## config.mk

```make
export PLATFORM = ihp-sg13g2
export DESIGN_NAME = trap_ctrl
export DESIGN_NICKNAME = d
export VERILOG_FILES = /design/src/rtl/trap_ctrl_pkg.sv /design/src/rtl/trap_drain_cnt.sv /design/src/rtl/trap_ctrl.sv
export SDC_FILE = /design/constraint.sdc
export NUM_CORES = 1
export LEC_CHECK = 0
export BUFFER_PORTS_ARGS = -buffer_cell sg13g2_buf_4
export CORE_UTILIZATION = 30
export CTS_CLUSTER_SIZE = 8
export DETAILED_ROUTE_END_ITERATION = 10
export PLACE_DENSITY = 0.72
export SYNTH_ARGS = -nofsm -noshare
export SYNTH_HDL_FRONTEND = slang
export SYNTH_HIERARCHICAL = 1
export SYNTH_SLANG_ARGS = --single-unit
```

## constraint.sdc

```tcl
create_clock -name clk -period 1.4 [get_ports clk]
set_input_delay 0.28 -clock clk [delete_from_list [all_inputs] [get_ports clk]]
set_output_delay 0.28 -clock clk [all_outputs]
set_load 0.005 [all_outputs]
```

## src/rtl/trap_ctrl_pkg.sv

```systemverilog
// Shared definitions for the trap sequencer: FSM state codes, trap kind,
// mcause codes and machine-mode CSR addresses.
package trap_ctrl_pkg;

  localparam logic [1:0] ST_IDLE     = 2'd0;
  localparam logic [1:0] ST_CAPTURE  = 2'd1;
  localparam logic [1:0] ST_DRAIN    = 2'd2;
  localparam logic [1:0] ST_REDIRECT = 2'd3;

  typedef enum logic {
    KIND_ENTRY  = 1'b0,
    KIND_RETURN = 1'b1
  } trap_kind_e;

  localparam int unsigned CNT_W = 4;

  // Exception codes as reported in mcause[30:0]; interrupt bit lives above.
  localparam logic [30:0] MCAUSE_ECALL_U = 31'd8;
  localparam logic [30:0] MCAUSE_ECALL_S = 31'd9;
  localparam logic [30:0] MCAUSE_ECALL_M = 31'd11;

  localparam logic [11:0] CSR_MSTATUS = 12'h300;
  localparam logic [11:0] CSR_MTVEC   = 12'h305;
  localparam logic [11:0] CSR_MEPC    = 12'h341;
  localparam logic [11:0] CSR_MCAUSE  = 12'h342;

  function automatic logic [30:0] cause_code(input int code);
    return 31'(code);
  endfunction

endpackage

```

## src/rtl/trap_drain_cnt.sv

```systemverilog
// Loadable 4-bit down-counter for the trap drain window. Holds while stalled,
// never counts below 1, and flags the terminal value 1.
module trap_drain_cnt
  import trap_ctrl_pkg::*;
(
  input  logic             clk_i,
  input  logic             rst_n_i,
  input  logic             load_i,
  input  logic [CNT_W-1:0] load_val_i,
  input  logic             dec_i,
  output logic             term_o
);

  logic [CNT_W-1:0] cnt_q, cnt_d;

  // Next count: load has priority, decrement saturates at 1.
  always_comb begin
    cnt_d = cnt_q;
    if (load_i) begin
      cnt_d = load_val_i;
    end else if (dec_i && (cnt_q > 4'd1)) begin
      cnt_d = cnt_q - 4'd1;
    end else begin
      cnt_d = cnt_q;
    end
  end

  // Count register with synchronous active-low reset.
  always_ff @(posedge clk_i) begin
    if (!rst_n_i) begin
      cnt_q <= 4'd0;
    end else begin
      cnt_q <= cnt_d;
    end
  end

  assign term_o = (cnt_q == 4'd1);

endmodule

```

## src/rtl/trap_ctrl.sv

```systemverilog
// Trap sequencer: ecall (and, with TRAP_MRET_EN defined, mret) in EX ->
// CSR capture strobe -> pipeline drain -> fetch redirect to mtvec / mepc.
module trap_ctrl
  import trap_ctrl_pkg::*;
#(
  parameter int FLUSH_CYCLES = 2,
  parameter int ECALL_CAUSE  = 11
) (
  input  logic        clk,
  input  logic        rst_n,
  input  logic        cmd_ecall_ex,
  input  logic        cmd_mret_ex,
  input  logic [29:0] pc_ex,
  input  logic [29:0] csr_mtvec_ex,
  input  logic [29:0] csr_mepc_ex,
  input  logic        stall,
  output logic        trap_capture,
  output logic [29:0] trap_epc,
  output logic [30:0] trap_cause,
  output logic        trap_flush,
  output logic        trap_jmp,
  output logic [29:0] trap_pc,
  output logic        trap_busy
);

  localparam logic [CNT_W-1:0] FLUSH_LD = 4'(FLUSH_CYCLES);
  localparam logic [30:0]      CAUSE_C  = cause_code(ECALL_CAUSE);

  logic [1:0]  state_q, state_d;
  logic [29:0] epc_q, epc_d;
  logic        cnt_load_s, cnt_dec_s, cnt_term_s;
  logic        capture_s, jmp_s, busy_s;
  logic [29:0] target_s;

`ifdef TRAP_MRET_EN
  trap_kind_e  kind_q, kind_d;
`endif

  // Sequencer next-state, epc latch and kind selection.
  always_comb begin
    state_d    = state_q;
    epc_d      = epc_q;
    cnt_load_s = 1'b0;
    cnt_dec_s  = 1'b0;
`ifdef TRAP_MRET_EN
    kind_d     = kind_q;
`endif
    case (state_q)
      ST_IDLE: begin
        if (!stall && cmd_ecall_ex) begin
          epc_d   = pc_ex;
          state_d = ST_CAPTURE;
`ifdef TRAP_MRET_EN
          kind_d  = KIND_ENTRY;
        end else if (!stall && cmd_mret_ex) begin
          kind_d  = KIND_RETURN;
          state_d = ST_CAPTURE;
`endif
        end else begin
          state_d = ST_IDLE;
        end
      end
      // The strobe must stay exactly one cycle, so stall is not consulted here.
      ST_CAPTURE: begin
        cnt_load_s = 1'b1;
        if (FLUSH_LD == 4'd0) begin
          state_d = ST_REDIRECT;
        end else begin
          state_d = ST_DRAIN;
        end
      end
      ST_DRAIN: begin
        if (!stall) begin
          cnt_dec_s = 1'b1;
          if (cnt_term_s) begin
            state_d = ST_REDIRECT;
          end else begin
            state_d = ST_DRAIN;
          end
        end else begin
          state_d = ST_DRAIN;
        end
      end
      ST_REDIRECT: begin
        if (!stall) begin
          state_d = ST_IDLE;
        end else begin
          state_d = ST_REDIRECT;
        end
      end
      default: begin
        state_d = ST_IDLE;
      end
    endcase
  end

  // Sequencer state registers with synchronous active-low reset.
  always_ff @(posedge clk) begin
    if (!rst_n) begin
      state_q <= ST_IDLE;
      epc_q   <= 30'd0;
`ifdef TRAP_MRET_EN
      kind_q  <= KIND_ENTRY;
`endif
    end else begin
      state_q <= state_d;
      epc_q   <= epc_d;
`ifdef TRAP_MRET_EN
      kind_q  <= kind_d;
`endif
    end
  end

  trap_drain_cnt u_drain_cnt (
    .clk_i      (clk),
    .rst_n_i    (rst_n),
    .load_i     (cnt_load_s),
    .load_val_i (FLUSH_LD),
    .dec_i      (cnt_dec_s),
    .term_o     (cnt_term_s)
  );

  // Target is read live so a CSR write retired during the drain is honoured.
`ifdef TRAP_MRET_EN
  assign capture_s = (state_q == ST_CAPTURE) && (kind_q == KIND_ENTRY);
  assign target_s  = (kind_q == KIND_RETURN) ? csr_mepc_ex : csr_mtvec_ex;
`else
  logic unused_mret_s;
  assign capture_s     = (state_q == ST_CAPTURE);
  assign target_s      = csr_mtvec_ex;
  assign unused_mret_s = ^{cmd_mret_ex, csr_mepc_ex};
`endif

  assign busy_s = (state_q != ST_IDLE);
  assign jmp_s  = (state_q == ST_REDIRECT);

  assign trap_capture = capture_s;
  assign trap_epc     = epc_q;
  assign trap_cause   = capture_s ? CAUSE_C : 31'd0;
  assign trap_flush   = busy_s;
  assign trap_jmp     = jmp_s;
  assign trap_pc      = jmp_s ? target_s : 30'd0;
  assign trap_busy    = busy_s;

endmodule
```

# ---- Word level (Yosys, flattened, before mapping)
# Index checks and enable logic that the tools add are counted.
dict set report totals {
  register_bits 36
  in_bits 95
  romBits 0
  ram_bits 0
  memories 0
  latchBits 0
}
dict set report op_classes {
  muxes 12
  addsub 1
  n_shift 0
  bitwise 1
  n_lt_le_gt_ge 1
  multipliers 0
  n_eq_ne 4
  div 0
  reduce_logical 8
}
# cell count
set ops {}
lappend ops {{2-to-1 mux 30 bit} 1}
lappend ops {{2-to-1 mux 2 bit} 4}
lappend ops {{one-hot mux 2 bit (4 select lines)} 1}
lappend ops {{2-to-1 mux 1 bit} 5}
lappend ops {{equality test 2 bit, second input constant} 2}
lappend ops {{equality test 4 x 1 -> 1 bit, second input constant} 1}
lappend ops {{greater-than comparator 4 x 1 -> 1 bit, second input constant} 1}
lappend ops {{2-to-1 mux 4 bit} 1}
lappend ops {{nonzero test 2 bit} 2}
lappend ops {{subtractor 4 x 1 -> 4 bit, second input constant} 1}
lappend ops {{equality test 2 x 1 -> 1 bit, second input constant} 1}
lappend ops {{logical AND 1 bit} 2}
lappend ops {{logical NOT 2 bit} 1}
lappend ops {{AND reduction 2 bit} 1}
lappend ops {{OR reduction 2 bit} 1}
lappend ops {{logical NOT 1 bit} 1}
lappend ops {{inverter 1 bit} 1}

# ---- Longest topological paths before layout
# Gate-level depths: netlist of the first run.
dict set report logic_depth {
  ltp_word 5
  ltp_mapped 6
  ltp_nobuf 5
}

# ---- Hierarchy
# Netlist of the first run, hierarchy kept.
# mod instances area_per_inst_um2 cells_each seq_area_each_um2
set by_module_without_submodules {}
lappend by_module_without_submodules {trap_ctrl 1 3436.5 222 1567.6}
lappend by_module_without_submodules {trap_drain_cnt 1 462.7 32 196.0}

# ---- Least setup slack after synthesis of the first run
# No wires, ideal clock.
dict set report synth_path {
  path_kind {in2reg}
  from {input stall}
  to {register u_drain_cnt.cnt_q[1]}
  path_buffers 1
  slack_ns 0.359
  setup_ns 0.124
  path_stages 6
  arrival_ns 0.917
  cell_sequence {nor2_2 -> buf_8 -> and2_1 -> nand2b_1 -> or3_1 -> a21oi_1}
}
dict set report synth_via {
  elab_chain_cells 4
}
# item line
set synth_rtl {}
lappend synth_rtl {{from (decl)} trap_ctrl.sv:16} ;# input logic stall,
lappend synth_rtl {{2-to-1 mux 1 bit} trap_ctrl.sv:73} ;# if (!stall) begin
lappend synth_rtl {{2-to-1 mux 1 bit} trap_ctrl.sv:48} ;# case (state_q)
lappend synth_rtl {{named net cnt_dec_s} trap_ctrl.sv:31} ;# logic cnt_load_s, cnt_dec_s, cnt_term_s;
lappend synth_rtl {{logical AND 1 bit} trap_drain_cnt.sv:21} ;# end else if (dec_i && (cnt_q > 4'd1)) begin
lappend synth_rtl {{nonzero test 2 bit (no source line)} --}
lappend synth_rtl {{to (signal assigned)} trap_drain_cnt.sv:33} ;# cnt_q <= cnt_d;
lappend synth_rtl {{to (decl)} trap_drain_cnt.sv:14} ;# logic [CNT_W-1:0] cnt_q, cnt_d;
# The timed path passes the listed nets, and every way through them passes these cells.
# A chain may end at the register's enable or synchronous reset.

# ---- Final worst setup path of the first run
dict set report layout_path {
  from {register state_q[1]}
  to {output trap_pc[17]}
}
dict set report layout_via {
  elab_chain_cells 2
}
# item line
set layout_rtl {}
lappend layout_rtl {{from (decl)} trap_ctrl.sv:29} ;# logic [1:0] state_q, state_d;
lappend layout_rtl {{from (signal assigned)} trap_ctrl.sv:106} ;# state_q <= state_d;
lappend layout_rtl {{equality test 2 bit} trap_ctrl.sv:135} ;# assign jmp_s = (state_q == ST_REDIRECT);
lappend layout_rtl {{2-to-1 mux 30 bit} trap_ctrl.sv:142} ;# assign trap_pc = jmp_s ? target_s : 30'd0;
lappend layout_rtl {{to (decl)} trap_ctrl.sv:22} ;# output logic [29:0] trap_pc,
# Every way passes these cells.

==> out/summary.txt, run 1 <==
Nets: 532
first-pass GRT wire length: 15470 um
Boundary Pins: 190
critical hold path startpoint: pc_ex[7]
# resized after CTS: 0
peak supply drop: 2.655 mV
area of the core: 12420 um2
power per cell area: 382.3 nW/um2
clk sinks: 36
GRT Overall Usage: 6.365%
H-Tree Depth: 3
worst reg2reg setup slack: 0.36 ns
Final Hold Viols: 0
Ant. Diodes: 0
Netlist Area Pre-Place: 3899 um2
placed cells: 426
Routed WL: 10540 um
number of buffers added on ports: 130
clock skew: 0.005516 ns
Slew HR: 89.15%
Reg2Reg Depth: 5
RD Place Congestion: 0.6427
syn avg cell area: 15.35 um2
largest cells by area after synthesis: dfrbpq_1 45%, a21oi_1 8.1%, and2_1 7.9%
total number of vias: 2091
Die W: 149.0 um
post-route ant nets: 0
non-filler instance count after layout: 439
area grow syn2layout: 54.58%
HP Class: primary input to register
Critical Path RT: 1.12 ns
hold endpoint: trap_epc[7]$_SDFFE_PN0P_
CTS Hold Bufs: 0
RR Startpoint: state_q[0]$_SDFF_PN0_
initial core utilization: 31.40%
Worst Max-Slew Pin Slew: 0.2721 ns
CP Capture Type: output pin
CP arrival: 1.01 ns
most instantiated cells after synthesis: 36 x dfrbpq_1, 35 x a21oi_1
detail-routed via count per cell: 4.763
CP startpoint kind: register
Unique masters post-synth: 26
DR WL Metal4: 139 um
Min-Delay Path Depth: 3
count leader, synth: dfrbpq_1
clk slew on worst S/H paths: 0.04 ns
Yosys top cell area share: 45.23%
initial DRC count: 60
DRC viols: 0
period utilization: 92.28%
most used flip-flop cell after synthesis: dfrbpq_1
max-fanout violation count: 0
Seq cells post-synth: 36
drt pass-1 iters: 4
routed len/inst: 24.01 um
fin crit period: 1.292 ns
crit path kind: register to output pin
worst-skew pair later-pin latency: 0.23 ns
vias in the first global route: 2252
site row count: 29
reg2reg end: trap_epc[29]$_SDFFE_PN0P_
f_max: 774.1 MHz
Die Ht: 149.0 um
Worst Setup SP: state_q[1]$_SDFF_PN0_
Metal2 wire length: 4935 um
antenna violations before repair: 0
CTS buffer count: 9
Taps Inserted: 0
DP HPWL: 8952 um
die area: 22200 um2
Setup Buffers After CTS: 0
Min Hold Slack: 0.2212 ns
synthesized instance count: 254
Max-Cap Viols: 0
yosys warns: 4
status: finished, final reports clean
share of cells above drive strength 1: 33.94%
Yosys top cell by area: dfrbpq_1
Setup TNS: 0 ns
TritonCTS clock tree: done
total global routing overflow: 0
Final Slew Violations: 0
P_leak: 0.4413 uW
largest net degree at the start of global routing: 9
final setup fails: 0
sequential area share after synthesis: 45.23%
root buffer cell: buf_4
unrepaired setup endpoints after global routing: no
Metal3 Wirelength: 5467 um
CTS Buffer Depth: 2
Crit Path Max Fanout: 8
[where the power goes]
part / internal, uW / total, uW / switching [uW]
clock: 244 / 498 / 254
combinational: 184 / 330 / 146
sequential: 1450 / 1480 / 22.6
[cells in the final DEF (no fill, tap or decap)]
cell type,count
nor2_2,1
or4_1,1
nor3_1,2
nand2b_1,2
or2_1,3
inv_1,8
a21oi_1,35
buf_2,4
nand3_1,34
nor2b_1,4
tiehi,37
nand3b_1,1
o21ai_1,34
dfrbpq_1,36
nor3_2,1
nand2_1,3
buf_1,23
nor4_1,1
tielo,31
buf_8,1
and2_1,33
or3_1,1
nand4_1,1
and2_2,1
buf_4,140
nor2b_2,1
[per-layer routing]
layer   vias to the layer above  global-route usage, %  share of wire [%]
Metal1                     1159                      -                  -
Metal2                      899                  14.22                 47
Metal3                       33                  11.48                 52
Metal4                        0                      0                1.3
Metal5                        -                      0                  0
[critical path: stages, from the launching register on]
cell      delay [ns]
dfrbpq_1        0.24
and2_2          0.18
buf_1           0.15
and2_1          0.12
buf_4           0.09
[layout make-up]
cell class	instances	area, um2
Fill cell	746	6390
Timing Repair Buffer	159	2128
Sequential cell	36	1764
Multi-Input combinational cell	159	1468
Tie cell	68	493.5
Clock buffer	9	130.6
Clock inverter	4	21.77
Inverter	4	21.77
[per-stage QoR]
| step | cell area (um2) | util [%] | setup WS (ns) | power (uW) |
|---|---|---|---|---|
| final | 6027 | 48.54 | 0.1081 | 2304 |
| after global placement | 5870 | 47.27 | 0.2340 | 1817 |
| after detailed placement | 5870 | 47.27 | 0.2134 | 1822 |
| after CTS | 6022 | 48.50 | 0.02790 | 2319 |
| after global routing | 6027 | 48.54 | 0.007972 | 2408 |
| after floorplan | 4371 | - | 0.3594 | 1674 |
[kinds of logic (layout without fill, tap and decap cells)]
family | count (synthesis) | after routing | synth area share, %
AOI/OAI and AO/OA | 69 | 69 | 16.05
buffers and inverters | 56 | 176 | 16.61
DFF | 36 | 36 | 45.23
other | 3 | 68 | 0.5584
and+or+nand+nor | 90 | 90 | 21.54
[flip-flops by register name (all words and copies together), names as in the netlist]
signal and cells:
state_q 2, trap_epc 30, u_drain_cnt/cnt_q 4
[worst max path at each step]
| stage | depth (start not counted) | endpoint | slack [ns] |
|---|---|---|---|
| 2_1_floorplan | 6 | u_drain_cnt/cnt_q[1]$_SDFFE_PN0P_ | 0.36 |
| 3_3_place_gp | 6 | trap_epc[11]$_SDFFE_PN0P_ | 0.23 |
| 3_5_place_dp | 6 | trap_epc[11]$_SDFFE_PN0P_ | 0.21 |
| 4_1_cts | 4 | trap_pc[28] | 0.03 |
| 5_1_grt | 4 | trap_pc[18] | 0.008 |
| 6_report | 4 | trap_pc[17] | 0.11 |
No activity file was read; power rests on OpenSTA's default activity.
==> inputs of run 2 (changes only) <==
--- a/config.mk
+++ b/config.mk
@@ -9,7 +9,7 @@
 export CORE_UTILIZATION = 30
 export CTS_CLUSTER_SIZE = 8
 export DETAILED_ROUTE_END_ITERATION = 10
-export PLACE_DENSITY = 0.72
+export PLACE_DENSITY = 0.75
 export SYNTH_ARGS = -nofsm -noshare
 export SYNTH_HDL_FRONTEND = slang
 export SYNTH_HIERARCHICAL = 1
==> constraint.sdc (replaced) <==
create_clock -name clk -period 1.05 [get_ports clk]
set_input_delay 0.21 -clock clk [delete_from_list [all_inputs] [get_ports clk]]
set_output_delay 0.21 -clock clk [all_outputs]
set_load 0.005 [all_outputs]
==> run 2 against run 1 <==
Net effect:
- the flow now finishes with violations (negative setup slack)
- core utilization up 5.9 points
- final area up 12%
- non-clock buffer count up 22
- total power up 38%
- combinational power up 68%
- first-iteration DRC count up 42%
- clock power up 33%
- sequential share of layout area down 3.1 points
- register-to-register slack worse by 0.35 ns
- routed wire length up 10%
- final cell count up 5.0%
- die area unchanged
- critical path type unchanged
==> out/summary.txt, run 2 (synthesis results as in run 1) <==
initial DRC count: 85 (+42%)
fin crit period: 1.120 ns
worst-skew pair later-pin latency: 0.22 ns (about the same)
clk slew on worst S/H paths: 0.04 ns (about the same)
Crit Path Max Fanout: 4 (-4)
total global routing overflow: 0 (unchanged)
worst reg2reg setup slack: 0.01 ns (-0.35 ns)
CP startpoint kind: register
CP max stage delay: 0.20 ns (-0.04 ns)
Routed WL: 11610 um (+10%)
status: finished with violations
Final Slew Violations: 0 (unchanged)
Die W: 149.0 um (unchanged)
crit path kind: register to output pin
reg2reg end: u_drain_cnt/cnt_q[0]$_SDFFE_PN0P_
most frequent cells in the layout: 131 x buf_4, 37 x tiehi, 35 x a21oi_1
DR WL Metal4: 118 um (-15%)
Metal2 wire length: 5876 um (+19%)
DRC viols: 0 (unchanged)
area of the core: 12420 um2 (unchanged)
DP HPWL: 9298 um (+3.9%)
commonest non-fill, non-tap cell in the layout: buf_4
top layer in use: Metal4
CTS Buffer Depth: 2 (unchanged)
Nets: 554 (+4.1%)
final setup fails: 36 (+36)
CP Capture Type: output pin
peak supply drop: 6.261 mV (+140%)
Max-Cap Viols: 0 (unchanged)
CP arrival: 0.91 ns (-0.10 ns)
RR Startpoint: state_q[1]$_SDFF_PN0_
Boundary Pins: 190 (unchanged)
Power Total: 3182 uW (+38%)
failing checks: negative setup slack
first-pass GRT wire length: 16190 um (+4.7%)
clk sinks: 36 (unchanged)
HP Class: primary input to register
clock skew: 0.004084 ns (-0.001433 ns)
RD Place Congestion: 0.6245 (-2.8%)
initial core utilization: 31.40% (unchanged)
vias in the first global route: 2350 (+4.4%)
Slew HR: 90.78% (+1.6 points)
total number of vias: 2241 (+7.2%)
routed len/inst: 25.19 um (+4.9%)
Min-Delay Path Depth: 3 (unchanged)
H-Tree Depth: 3 (unchanged)
area grow syn2layout: 73.34%
Ant. Diodes: 0 (unchanged)
Die Ht: 149.0 um (unchanged)
TritonCTS clock tree: done
root buffer cell: buf_4
P_leak: 0.4272 uW (-3.2%)
Min Hold Slack: 0.1591 ns (-0.06209 ns)
CP delay by family, top: simple AND/OR/NAND/NOR gates
CP max stage cell: dfrbpq_2
Worst Max-Slew Pin Slew: 0.2312 ns (-0.04098 ns)
largest net degree at the start of global routing: 9 (unchanged)
site row count: 29 (unchanged)
post-route ant nets: 0 (unchanged)
hold endpoint: trap_epc[19]$_SDFFE_PN0P_
CTS buffer count: 9 (unchanged)
Final Hold Viols: 0 (unchanged)
period utilization: 106.6%
Metal3 Wirelength: 5619 um (+2.8%)
CTS Hold Bufs: 0 (unchanged)
max-fanout violation count: 0 (unchanged)
antenna violations before repair: 0 (unchanged)
max FFs per register: 30 (unchanged)
Reg2Reg Depth: 9 (+4)
fin worst setup slack: -0.06967 ns (-0.1778 ns)
share of cells above drive strength 1: 39.70% (+5.8 points)
drt pass-1 iters: 4 (unchanged)
unrepaired setup endpoints after global routing: yes
Taps Inserted: 0 (unchanged)
Most common cell on crit path: buf_8
f_max: 893.1 MHz
power per cell area: 470.8 nW/um2 (+23%)
Critical Path RT: 0.84 ns (-0.28 ns)
GRT Overall Usage: 6.665% (+0.30 points)
die area: 22200 um2 (unchanged)
worst path cell trace: and2_2 -> buf_8 -> buf_8 -> and2_1 -> buf_8
CP bufs+invs: 3 (+1)
critical hold path startpoint: pc_ex[19]
number of buffers added on ports: 130 (unchanged)
detail-routed via count per cell: 4.861 (+2.1%)
==> run 2: cell type report <==
cell class	instances	area (um2)
clock buffers	9	130.6
flip-flops and latches	36	1767
multi-input cells	159	1493
inverters	4	21.77
clock inverters	4	21.77
repair buffers	181	2830
fillers	668	5659
tie cells	68	493.5
==> run 2: per-layer routing <==
| metal | vias to the layer above | GRT usage [%] |
|---|---|---|
| Metal5 | - | 0 |
| Metal4 | 0 | 0 |
| Metal3 | 22 | 11.51 |
| Metal2 | 1015 | 15.55 |
| Metal1 | 1204 | - |
==> run 2: per-stage QoR <==
stage	area, um2	worst slack (ns)	std cells	utilization (%)	TNS, ns
global route	6759	-0.1414	461	54.43	-4.211
finish	6759	-0.06967	461	54.43	-1.527
floorplan	4371	0.07937	319	-	0
detailed placement	5949	0.04344	431	47.91	0
CTS	6359	-0.06648	452	51.21	-1.580
global placement	5949	0.06771	431	47.91	0
==> run 2: how the worst max path moves through the flow <==
stage / from / endpoint / slack, ns / cells after the start
6_report: state_q[0]$_SDFF_PN0_ / trap_pc[24] / -0.07 / 5
5_1_grt: state_q[0]$_SDFF_PN0_ / trap_pc[24] / -0.14 / 5
4_1_cts: state_q[0]$_SDFF_PN0_ / trap_pc[10] / -0.07 / 5
3_5_place_dp: state_q[0]$_SDFF_PN0_ / trap_pc[27] / 0.04 / 5
3_3_place_gp: stall / trap_epc[13]$_SDFFE_PN0P_ / 0.07 / 5
2_1_floorplan: stall / u_drain_cnt/cnt_q[1]$_SDFFE_PN0P_ / 0.08 / 6
==> run 2: report_power, final <==
group	internal, uW	switching, uW	total [uW]
clock	325	335	660
combinational	329	224	553
sequential	1940	29.3	1970
==> run 2: what timing repair did <==
action,4_1_cts,5_1_grt
endpoints found under the setup margin,35,65
hold endpoints to repair,0,0
pin swaps,9,23
setup buffers,8,9
resized for setup,26,41
==> run 2: worst min-delay path: cells and delay by family <==
| family | cells | cell delay [ns] |
|---|---|---|
| AOI/OAI and AO/OA | 1 | 0.05 |
| buffers and inverters | 1 | 0.06 |
| and+or+nand+nor | 1 | 0.03 |
